`src/rtl/pos_cell_reader.sv`:
```
// Purpose : streams one particle cell (count word 0, then words 1..count) from a cell memory.
// Latency : start to first out_valid is 7 cycles; one word per cycle while out_ready is held high.
// Backpress: out_ready low stalls the output with data held stable; reads stop while in-flight + queued reaches 4.
//
// Ports:
//   clk, rst_n           : clock and asynchronous active-low reset
//   start / busy / done  : one-cycle request, in-progress flag, one-cycle completion pulse
//   mem_address, mem_rden, mem_wren, mem_q : cell memory port (read data arrives 2 cycles after issue)
//   particle_count       : count word latched for the current cell
//   out_valid/out_ready/out_data/out_index/out_last : particle stream, out_index = word address
//   count_err            : sticky flag for a clamped count
//
// Build option: define POS_CELL_READER_COUNT_CLAMP_EN to clamp counts above PARTICLE_NUM-1 and
// raise count_err; without it the count is used as read and count_err stays 0.
module pos_cell_reader #(
    parameter int DATA_WIDTH   = 96,
    parameter int ADDR_WIDTH   = 8,
    parameter int PARTICLE_NUM = 220
) (
    input  logic                  clk,
    input  logic                  rst_n,
    input  logic                  start,
    output logic                  busy,
    output logic                  done,
    output logic [ADDR_WIDTH-1:0] mem_address,
    output logic                  mem_rden,
    output logic                  mem_wren,
    input  logic [DATA_WIDTH-1:0] mem_q,
    output logic [ADDR_WIDTH-1:0] particle_count,
    output logic                  out_valid,
    input  logic                  out_ready,
    output logic [DATA_WIDTH-1:0] out_data,
    output logic [ADDR_WIDTH-1:0] out_index,
    output logic                  out_last,
    output logic                  count_err
);

    // The cell memory cannot hold more words than the address space reaches.
    if (PARTICLE_NUM > (1 << ADDR_WIDTH)) begin : g_bad_cfg
        $error("pos_cell_reader: PARTICLE_NUM exceeds the address space");
    end

    typedef enum logic [2:0] {IDLE, RD_CNT, WAIT_CNT, STREAM, DRAIN, FIN} state_t;

    state_t                state, state_nxt;
    logic                  wait_2nd;
    logic [ADDR_WIDTH-1:0] rd_ptr;
    logic [ADDR_WIDTH-1:0] addr_hold;
    logic                  issue;

    // Two-deep shadow of the memory read pipeline: a read issued in cycle t returns in t+2.
    logic [1:0]            pipe_vld;
    logic [ADDR_WIDTH-1:0] pipe_idx [2];

    logic [DATA_WIDTH-1:0] fifo_dat [4];
    logic [ADDR_WIDTH-1:0] fifo_idx [4];
    logic [1:0]            fifo_wp, fifo_rp;
    logic [2:0]            fifo_cnt;
    logic                  push, pop;
    logic [2:0]            in_flight;
    logic                  room;

    logic [ADDR_WIDTH-1:0] cnt_eff;

`ifdef POS_CELL_READER_COUNT_CLAMP_EN
    localparam logic [ADDR_WIDTH-1:0] CNT_MAX = ADDR_WIDTH'(PARTICLE_NUM - 1);
    logic cnt_over;
    assign cnt_over = (mem_q[ADDR_WIDTH-1:0] > CNT_MAX);
    assign cnt_eff  = cnt_over ? CNT_MAX : mem_q[ADDR_WIDTH-1:0];

    always_ff @(posedge clk or negedge rst_n) begin
        if (!rst_n) begin
            count_err <= 1'b0;
        end else if (state == WAIT_CNT && wait_2nd && cnt_over) begin
            count_err <= 1'b1;
        end
    end
`else
    assign cnt_eff   = mem_q[ADDR_WIDTH-1:0];
    assign count_err = 1'b0;
`endif

    assign busy      = (state != IDLE);
    assign done      = (state == FIN);
    assign mem_wren  = 1'b0;

    // Reads are admitted only while every word already requested still has a FIFO slot.
    assign in_flight = {2'b00, pipe_vld[0]} + {2'b00, pipe_vld[1]};
    assign room      = ((in_flight + fifo_cnt) < 3'd4);

    assign push      = pipe_vld[1];
    assign out_valid = (fifo_cnt != 3'd0);
    assign out_data  = fifo_dat[fifo_rp];
    assign out_index = fifo_idx[fifo_rp];
    assign out_last  = out_valid && (out_index == particle_count);
    assign pop       = out_valid && out_ready;

    always_comb begin
        state_nxt   = state;
        mem_rden    = 1'b0;
        mem_address = addr_hold;
        issue       = 1'b0;
        case (state)
            IDLE:     if (start) state_nxt = RD_CNT;
            RD_CNT: begin
                mem_rden    = 1'b1;
                mem_address = '0;
                state_nxt   = WAIT_CNT;
            end
            WAIT_CNT: if (wait_2nd) state_nxt = (cnt_eff == '0) ? FIN : STREAM;
            STREAM: begin
                if (room) begin
                    mem_rden    = 1'b1;
                    mem_address = rd_ptr;
                    issue       = 1'b1;
                    if (rd_ptr == particle_count) state_nxt = DRAIN;
                end
            end
            DRAIN:    if (pop && out_last) state_nxt = FIN;
            FIN:      state_nxt = IDLE;
            default:  state_nxt = IDLE;
        endcase
    end

    always_ff @(posedge clk or negedge rst_n) begin
        if (!rst_n) begin
            state          <= IDLE;
            wait_2nd       <= 1'b0;
            rd_ptr         <= '0;
            addr_hold      <= '0;
            particle_count <= '0;
            pipe_vld       <= 2'b00;
            pipe_idx[0]    <= '0;
            pipe_idx[1]    <= '0;
        end else begin
            state       <= state_nxt;
            addr_hold   <= mem_address;
            wait_2nd    <= (state == WAIT_CNT) && !wait_2nd;
            pipe_vld    <= {pipe_vld[0], issue};
            pipe_idx[0] <= rd_ptr;
            pipe_idx[1] <= pipe_idx[0];
            if (state == WAIT_CNT && wait_2nd) begin
                particle_count <= cnt_eff;
                rd_ptr         <= ADDR_WIDTH'(1);
            end else if (issue) begin
                rd_ptr <= rd_ptr + 1'b1;
            end
        end
    end

    // Storage is cleared on reset so the idle output bus reads as zero.
    always_ff @(posedge clk or negedge rst_n) begin
        if (!rst_n) begin
            fifo_wp  <= 2'd0;
            fifo_rp  <= 2'd0;
            fifo_cnt <= 3'd0;
            for (int i = 0; i < 4; i++) begin
                fifo_dat[i] <= '0;
                fifo_idx[i] <= '0;
            end
        end else begin
            if (push) begin
                fifo_dat[fifo_wp] <= mem_q;
                fifo_idx[fifo_wp] <= pipe_idx[1];
                fifo_wp           <= fifo_wp + 2'd1;
            end
            if (pop) fifo_rp <= fifo_rp + 2'd1;
            case ({push, pop})
                2'b10:   fifo_cnt <= fifo_cnt + 3'd1;
                2'b01:   fifo_cnt <= fifo_cnt - 3'd1;
                default: fifo_cnt <= fifo_cnt;
            endcase
        end
    end

endmodule

```
`config.mk`:
```
export PLATFORM = ihp-sg13g2
export DESIGN_NAME = pos_cell_reader
export DESIGN_NICKNAME = d
export VERILOG_FILES = /design/src/rtl/pos_cell_reader.sv
export SDC_FILE = /design/constraint.sdc
export NUM_CORES = 1
export LEC_CHECK = 0
export BUFFER_PORTS_ARGS = -buffer_cell sg13g2_buf_4
export CAP_MARGIN = 20
export CORE_ASPECT_RATIO = 1.75
export CORE_MARGIN = 20
export CORE_UTILIZATION = 62
export CTS_BUF_LIST = sg13g2_buf_16
export DETAILED_ROUTE_END_ITERATION = 8
export PLACE_DENSITY = 0.88
export SETUP_SLACK_MARGIN = 0.1
export SYNTH_ARGS = -nofsm -noshare
export SYNTH_HDL_FRONTEND = slang
export SYNTH_SLANG_ARGS = --single-unit
```
`constraint.sdc`:
```
create_clock -name clk -period 2.9 [get_ports clk]
set_input_delay 0.145 -clock clk [delete_from_list [all_inputs] [get_ports clk]]
set_output_delay 0.145 -clock clk [all_outputs]
set_load 0.1 [all_outputs]
```
==> results.md, run 1 <==
- Mux share of post-synthesis cell area: 31.3%
- Synth Cell Area: between 0.03 and 0.04 mm²
- Core area: roughly 0.060 mm²
- Design area: ~0.046 mm²
- Tmin final: 2360 ps
- Drt pass-1 iters: 4
- Largest net degree at the start of global routing: 17
- Post-synth top cells: 469 x dfrbpq_1, 431 x mux2_1, 104 x mux4_1
- Synth area leaders: dfrbpq_1 61%, mux2_1 21%, mux4_1 11%
- Row count: 85
- Synth Register Bits: approximately 470
- Sequential area share after synthesis: between 60% and 70%
- Initial core utilization: roughly 63%
- Antenna violations before repair: 0
- Finished Layout Cells: roughly 1700
- Layout area overhead: 22.5%
- Pins over their fanout limit: 1
- DR WL/cell: roughly 43 µm
- I/O pin count: about 230
- Worst slew margin: around four fifths
- Post-layout nets: between 1500 and 2000
- Share of cells above drive strength 1: roughly a fifth
- Max FO, Critical Path: 8
- Die Wd: about 230 µm
- Die H: between 300 and 400 µm
- Max-cap violations: 0
- CP arrival: 2220 ps
- Main combinational cell family by area after synthesis: multiplexers
- Simple-gate share of the synthesized area: 1.91%
- Status: complete, but fails checks
- Latest clock arrival within the worst-skew pair: 320 ps
- Via count: approximately 13000
- N_diodes: 0
- Setup TNS: 0 ps
- Compound-Gate Fraction of Synth Area: 0.694%
- Num CTS Buffers: between 70 and 80
- GRT Util Overall: between 10% and 20%
- Wl on Metal2: 43000 µm
- Final Hold Violating Endpoints: 0
- Crit end category: output pin
- DR iter-0 viols: roughly 650
- Hold Path Class: in -> reg
- Placed cells: 1560
- CP Class: reg -> out
- Clock skew: around 18 ps
- Final setup viols: 0
- Failing checks: fanout limit
- Area leader, netlist: dfrbpq_1
- Final Wtd Congestion: 0.539
- Final Max Tran Viols: 0
- Fmax: 424 MHz
- DRC viols: 0
- Post-synth top flop: dfrbpq_1
- Worst-path cell chain: buf_1, buf_1, buf_1, mux4_1, buf_4
- Worst path required time: about 2800 ps
- Gr ovfl total: 0
- Synth cell types: 34
- Unrepaired setup endpoints after global routing: false
- Crit path max-delay family: buffers and inverters
- Htree depth: 4
- Worst-Margin Slew: roughly 500 ps
- Vias in the first global route: between 10000 and 15000
- Crit share post-route: 81.4%
- CP dominant cell by count: buf_1
- Post-Syn Instances: between 1000 and 1500
- IO Port Bufs: between 200 and 250
- Top Metal Used: Metal5
- Synthesis warning total: 1
- Most common cell in the netlist: dfrbpq_1
- Placed instance area: 0.0409 mm²
- Routed Wire Length: between 70000 and 80000 µm
- Critical path's largest stage delay: roughly 420 ps
- Synth top area share: between 60% and 70%
- Die area: about 0.083 mm²
- CTS max path bufs: 3
- Worst Path Buf+Inv: 4
- Critical path startpoint category: flop
- First-pass GRT wire length: 108000 µm
- Fill cells: between 1500 and 2000
- WL Metal4: 1490 µm
- Post-DP HPWL: just over 50000 µm
- Root Driver: buf_16
- Detail Route Antenna Nets: 0
- CTS clk-pin slew, worst paths: around 20 ps
- # resized after CTS: 0
- Avg Cell Area, Syn: roughly 30 µm²
- Tapcell Cnt: 0
- Sink Count: between 400 and 500
- Slowest cell on the critical path: buf_1
- Detail Route Metal3 WL: 29700 µm
- TritonCTS clock tree: built
- Xor and xnor area share after synthesis: less than 1%
- Detail-routed via count per cell: 7.25
==> kinds of logic after synthesis <==
group,Yosys count
flops,469
simple gates,69
mux,535
xor+xnor,25
other cells,1
buf+inv,123
compound gates,28
==> flip-flops by register name, summed over array words and instances (netlist names) <==
signal / cells
fifo_dat: 384
fifo_idx: 32
pipe_idx: 16
addr_hold: 8
particle_count: 8
rd_ptr: 8
fifo_cnt: 3
state: 3
fifo_rp: 2
fifo_wp: 2
pipe_vld: 2
wait_2nd: 1
==> area by class of cell <==
cell class,instances,area [µm²],area share [%]
Clock buffer,81,3670,7.97
Tie cell,2,14.5,0.0315
Multi-Input combinational cell,657,13100,28.5
Sequential cell,469,23000,49.8
Timing Repair Buffer,511,6230,13.5
Inverter,15,85.3,0.185
Clock inverter,1,10.9,0.0236
==> cell usage in the layout, fill, tap and decap left out, drive strengths merged <==
master       netlist  final
a21oi             15     15
a22oi              1      1
and2               6      6
and3               3      3
and4               1      1
buf              108    498
dfrbpq           469    469
dlygate4sd3        0     94
inv               15     16
mux2             431    431
mux4             104    104
nand2              9      9
nand2b             3      3
nand3             16     16
nand3b             2      2
nand4              2      2
nor2               6      6
nor2b              3      3
nor3               7      7
nor4              10     10
o21ai             12     12
or3                1      1
tielo              1      2
xnor2              6      6
xor2              19     19
==> timing repair <==
| item | 4_1_cts | 5_1_grt |
|---|---|---|
| hold buffers | 59 | 35 |
| setup buffers | 0 | 0 |
| endpoints found under the setup margin | 0 | 0 |
| hold endpoints to repair | 177 | 118 |
==> metal layers <==
layer | vias to the layer above | track usage (%)
Metal3 | 244 | 16.1
Metal5 | - | 0
Metal2 | 6251 | 31.4
Metal4 | 6 | 0.0424
Metal1 | 6088 | -
==> path summary, 6_finish.rpt <==
check,from,endpoint,slack [ps],cells past startpoint
setup / recovery,fifo_rp[0],out_data[67],540,5
min in group asynchronous,rst_n,fifo_dat[173],70,1
setup reg to reg,pipe_vld[1],fifo_dat[262],960,7
max in group asynchronous,rst_n,fifo_dat[298],1830,6
hold reg to reg,pipe_idx[10],pipe_idx[2],190,0
hold / removal,mem_q[89],fifo_dat[377],50,2
==> stage by stage <==
stage	setup WS (ps)	hold WS (ps)	utilization, %
floorplan	852	184	-
global placement	944	184	68.5
detailed placement	845	184	68.5
CTS	520	0.516	76.3
global route	379	23.4	77.3
finish	539	50.4	77.3
==> worst register-to-register path: cells and delay by family (launching register included) <==
kind | cells | stage delay [ps]
flops | 1 | 210
mux | 1 | 260
simple gates | 2 | 460
buf+inv | 4 | 900
Power of run 1 is left out: the tool's default activity adds up to more than one toggle a clock period on the data nets, which glitch-free logic cannot reach.
==> run 2: changes to the inputs <==
CORE_UTILIZATION = 52   (was 62)
PLACE_DENSITY = 0.78   (was 0.88)
clock period = 2 ns   (was 2.9 ns; I/O delays follow)
==> run 2 against run 1 <==
  * The run still ends with fanout limit unresolved
  * Via count is 4.6% lower
  * Global-route usage is 2.2 points lower
  * Setup slack worse by 310 ps
  * First-iteration DRC count is 13% lower
  * Critical path depth stayed put
  * Cell area is 0.68% higher
  * Routed wire length is 8.6% lower
  * Die area is 16% higher
  * Clock-buffer cell count stayed put
  * Clock skew is 9.8 ps lower
  * Highest routed layer is now Metal4
==> results.md, run 2 (synthesized netlist as in run 1, its figures left out) <==
- Pins over their fanout limit: 1
- CTS max path bufs: 3
- Tmin final: roughly 1800 ps
- Hold Path Class: in -> reg
- Unrepaired setup endpoints after global routing: false
- Failing checks: fanout limit
- Max FO, Critical Path: 7
- Max reg flops: approximately 380
- GRT Util Overall: under 10%
- Critical path's largest stage delay: between 300 and 400 ps
- Max-cap violations: 0
- Most common cell after layout, fill and taps aside: dfrbpq_1
- Routed Wire Length: roughly 68000 µm
- Die Wd: 243 µm
- Die H: around 400 µm
- Critical path startpoint category: flop
- Worst path required time: between 1500 and 2000 ps
- Hold EP: state[2]
- N_diodes: 0
- Largest net degree at the start of global routing: 17
- Reg-to-reg startpoint: pipe_vld[1]
- DRC viols: 0
- TritonCTS clock tree: built
- Final setup viols: 0
- Final Wtd Congestion: around 0.54
- Biggest regs: fifo_dat: 384 flops, fifo_idx: 32 flops, pipe_idx: 16 flops
- Gr ovfl total: 0
- Detail Route Antenna Nets: 0
- Fmax: roughly 560 MHz
- Share of cells above drive strength 1: around 21%
- Vias in the first global route: between 10000 and 15000
- Die area: between 0.09 and 0.1 mm²
- Core area: between 0.07 and 0.08 mm²
- Htree depth: 4
- Status: complete, but fails checks
- Worst R2R Path Depth: 6
- Crit end category: output pin
- Final Hold Violating Endpoints: 0
- Worst-path cell chain: buf_2, buf_2, buf_1, mux4_1, buf_4
- Latest clock arrival within the worst-skew pair: approximately 320 ps
- HP Start: start
- Design area: between 0.04 and 0.05 mm²
- Via count: 12000
- Placed instance area: approximately 0.04 mm²
- Tapcell Cnt: 0
- DR WL/cell: between 30 and 40 µm
- WL Metal4: 922 µm
- Wl on Metal2: approximately 38000 µm
- Setup TNS: 0 ps
- Detail Route Metal3 WL: 28700 µm
- CP Class: reg -> out
- Final Max Tran Viols: 0
- Antenna violations before repair: 0
- Slowest cell on the critical path: mux4_1
- CTS clk-pin slew, worst paths: about 20 ps
- Most frequent cells in the layout: 468 x dfrbpq_1, 431 x mux2_1, 225 x buf_4
- Reg-to-reg setup timing slack: approximately 370 ps
- Sink Count: roughly 470
- Worst slew margin: 81.2%
- Num CTS Buffers: between 70 and 80
- Detail-routed via count per cell: between 6 and 7
- Row count: 93
- Post-DP HPWL: around 51000 µm
- DR iter-0 viols: 565
- Reg with most FFs: fifo_dat
- Hold Crit Depth: 4
- Root Driver: buf_16
- Clock skew: 8.62 ps
- Crit share post-route: ~90%
- Fill cells: 2918
- CP dominant cell by count: buf_2
- Worst-Margin Slew: around 470 ps
- R2R Path End: fifo_dat[204]
- Drt pass-1 iters: 4
- Layout area overhead: 23.4%
- Initial core utilization: 52.7%
- Post-layout nets: about 1900
- IO Port Bufs: around 220
- CP arrival: 1670 ps
- First-pass GRT wire length: just over 100000 µm
- I/O pin count: between 200 and 250
[run 2: through the flow]
stage | setup slack [ps] | utilization [%] | std cells | hold WS [ps]
after global placement | 357 | 57.6 | 1580 | 184
after floorplan | 17.3 | - | 1251 | 184
after CTS | 105 | 65.0 | 1761 | 124
after detailed placement | 332 | 57.6 | 1580 | 184
final | 227 | 65.1 | 1761 | 158
after global routing | 101 | 65.1 | 1761 | 154
[run 2: worst max-delay path by stage]
stage | start | to | slack (ps)
floorplan | fifo_cnt[0] | addr_hold[0] | 20
global placement | fifo_rp[0] | out_data[68] | 360
detailed placement | fifo_rp[0] | out_data[73] | 330
CTS | fifo_rp[0] | out_data[37] | 110
global route | fifo_rp[0] | out_data[18] | 100
finish | fifo_rp[0] | out_data[44] | 230
[run 2: layout make-up]
cell class / count / area [µm²] / share of cell area, %
clock buffers: 81 / 3670 / 7.91
clock inverters: 1 / 10.9 / 0.0234
inverters: 15 / 85.3 / 0.184
multi-input cells: 657 / 13100 / 28.3
flip-flops and latches: 469 / 23000 / 49.5
tie cells: 2 / 14.5 / 0.0313
repair buffers: 536 / 6540 / 14.1
[run 2: what timing repair did]
| action | in CTS | in global routing |
|---|---|---|
| resized for setup | 8 | 7 |
| setup buffers | 1 | 0 |
| hold buffers | 98 | 0 |
| hold endpoints to repair | 392 | 0 |
| endpoints found under the setup margin | 35 | 43 |
[run 2: critical path, delay by kind of cell (launching register included)]
kind	cells	cell delay [ps]
muxes	1	330
buffers and inverters	4	850
DFF	1	180
[run 2: routing by layer]
metal   part of all wire (%)  vias up  GRT usage, %
Metal1                     -     6146             -
Metal2                    56     5743          24.2
Metal4                   1.4        0         0.140
Metal3                    42      116          13.8
Metal5                     0        -             0
Power of run 2 is left out for the same reason.
==> run 3: changes to the inputs <==
CORE_MARGIN = 25   (was 20)
MAX_ROUTING_LAYER = Metal4   (was not set)
==> run 3 against run 2 <==
  * Core utilization is 0.24 points higher
  * Critical path type unchanged
  * Non-clock buffer count is the same
  * The run still ends with fanout limit unresolved
  * Cell area increased by 0.13%
  * Clock-buffer cell count did not move
  * Fmax increased by 0.10%
  * Setup slack gained 1.8 ps
  * First-iteration DRC count is 5.1% lower
  * Flip-flop and latch count unchanged
  * Die area grew 6.7%
  * Via count rose by 0.35%
  * Cell count stayed put
==> results.md, run 3 (synthesized netlist as in run 1, its figures left out) <==
- Row count: 93
- Reg-to-reg startpoint: pipe_vld[1]
- Layout area overhead: 23.5%
- Max FO, Critical Path: 8
- Setup TNS: 0 ps
- Routed Wire Length: just under 70000 µm
- Worst path required time: 1900 ps
- Hold EP: state[2]
- Worst-Margin Slew: 545 ps
- CTS max path bufs: 3
- Status: complete, but fails checks
- Die Wd: approximately 250 µm
- Antenna violations before repair: 0
- Final core occ: 65.3%
- Final Max Tran Viols: 0
- Crit path max-delay family: simple AND/OR/NAND/NOR gates
- Vias in the first global route: around 14000
- Gr ovfl total: 0
- Worst slew margin: about 78%
- Placed cells: about 1600
- Unrepaired setup endpoints after global routing: true
- IO Port Bufs: roughly 220
- First-pass GRT wire length: 107000 µm
- CTS clk-pin slew, worst paths: 20 ps
- Crit share post-route: approximately nine tenths
- Root Driver: buf_16
- Post-layout nets: roughly 1900
- Final Wtd Congestion: about 0.66
- Finished Layout Cells: around 1800
- Largest net degree at the start of global routing: 17
- Die H: approximately 400 µm
- Max reg flops: roughly 380
- DR iter-0 viols: 536
- Sink Count: 469
- Design area: roughly 0.046 mm²
- Biggest regs: fifo_dat: 384 flops, fifo_idx: 32 flops, pipe_idx: 16 flops
- Tmin final: about 1800 ps
- CP Class: reg -> out
- Fmax: 565 MHz
- Placed instance area: just over 0.04 mm²
- Worst R2R Path Depth: 6
- DRC viols: 0
- Pins over their fanout limit: 1
- Slowest cell on the critical path: mux4_1
- Most common cell after layout, fill and taps aside: dfrbpq_1
- Max-cap violations: 0
- HP Start: start
- Failing checks: fanout limit
- Worst-path cell chain: buf_8, mux4_1, xor2_1, nor4_2, and3_1, buf_4
- Num CTS Buffers: 76
- Latest clock arrival within the worst-skew pair: about 320 ps
- Hold Path Class: in -> reg
- N_diodes: 0
- Detail Route Antenna Nets: 0
- R2R Path End: fifo_dat[289]
- Htree depth: 4
- Clock skew: ~10 ps
- Reg-to-reg setup timing slack: ~520 ps
- Critical path's largest stage delay: approximately 300 ps
- Initial core utilization: 52.8%
- Die area: slightly above 0.1 mm²
- Tapcell Cnt: 0
- TritonCTS clock tree: built
- Final Hold Violating Endpoints: 0
- Drt pass-1 iters: 4
- Most frequent cells in the layout: 467 x dfrbpq_1, 431 x mux2_1, 228 x buf_4
- Critical path startpoint category: flop
- Hold Crit Depth: 4
- Share of cells above drive strength 1: between 20% and 30%
- Worst Path Buf+Inv: 2
- GRT Util Overall: ~12%
- CP arrival: roughly 1700 ps
- Detail-routed via count per cell: 6.84
- DR WL/cell: just under 40 µm
- Via count: ~12000
- Core area: slightly above 0.07 mm²
- Crit end category: output pin
- Final setup viols: 0
- I/O pin count: 227
- Post-DP HPWL: ~51000 µm
- Reg with most FFs: fifo_dat
[run 3: cell count changes in the layout (fill, tap and decap cells not counted)]
cell      delta
dfrbpq_1     -1
buf_8        +2
dfrbpq_2     +1
buf_2        +1
buf_1        -6
buf_4        +3
[run 3: area by class of cell]
class	instances	area (µm²)
Clock buffer	81	3670
Clock inverter	1	10.9
Fill cell	2879	24700
Inverter	15	85.3
Multi-Input combinational cell	657	13100
Sequential cell	469	23000
Tie cell	2	14.5
Timing Repair Buffer	536	6590
[run 3: repair_timing]
| item | CTS | global route |
|---|---|---|
| hold endpoints to repair | 391 | 0 |
| setup endpoints to repair | 77 | 28 |
| gates resized for setup | 14 | 3 |
| hold buffers | 98 | 0 |
| setup buffers | 0 | 4 |
| pin swaps | 0 | 2 |
[run 3: tightest hold or removal path: cells and delay by family]
kind	cells	cell delay, ps
simple gates	3	290
buf+inv	1	60
[run 3: worst max path at each step]
stage                     slack, ps        start      endpoint  cells past startpoint
after CTS                       120   fifo_rp[1]      out_last                      6
final                           230   fifo_rp[0]      out_last                      6
after detailed placement        300   fifo_rp[0]  out_data[83]                      5
after global placement          350   fifo_rp[0]  out_data[83]                      5
after floorplan                  20  fifo_cnt[0]  addr_hold[0]                      8
after global routing             40   fifo_rp[1]  out_data[47]                      5
[run 3: per-stage QoR]
| step | setup slack [ps] | hold slack (ps) |
|---|---|---|
| floorplan | 17.3 | 184 |
| finish | 229 | 177 |
| global placement | 354 | 184 |
| CTS | 117 | 126 |
| global route | 44.1 | 132 |
| detailed placement | 299 | 184 |
[run 3: layer usage]
metal   routed length, µm  up-vias  part of all wire, %  global-route usage (%)
Metal1                  -     6121                    -                       -
Metal5                  0        -                    0                       -
Metal2              38800     5830                   56                    22.4
Metal3              29900       96                   43                    13.5
Metal4                624        0                 0.90                   0.128
Power of run 3 is left out for the same reason.
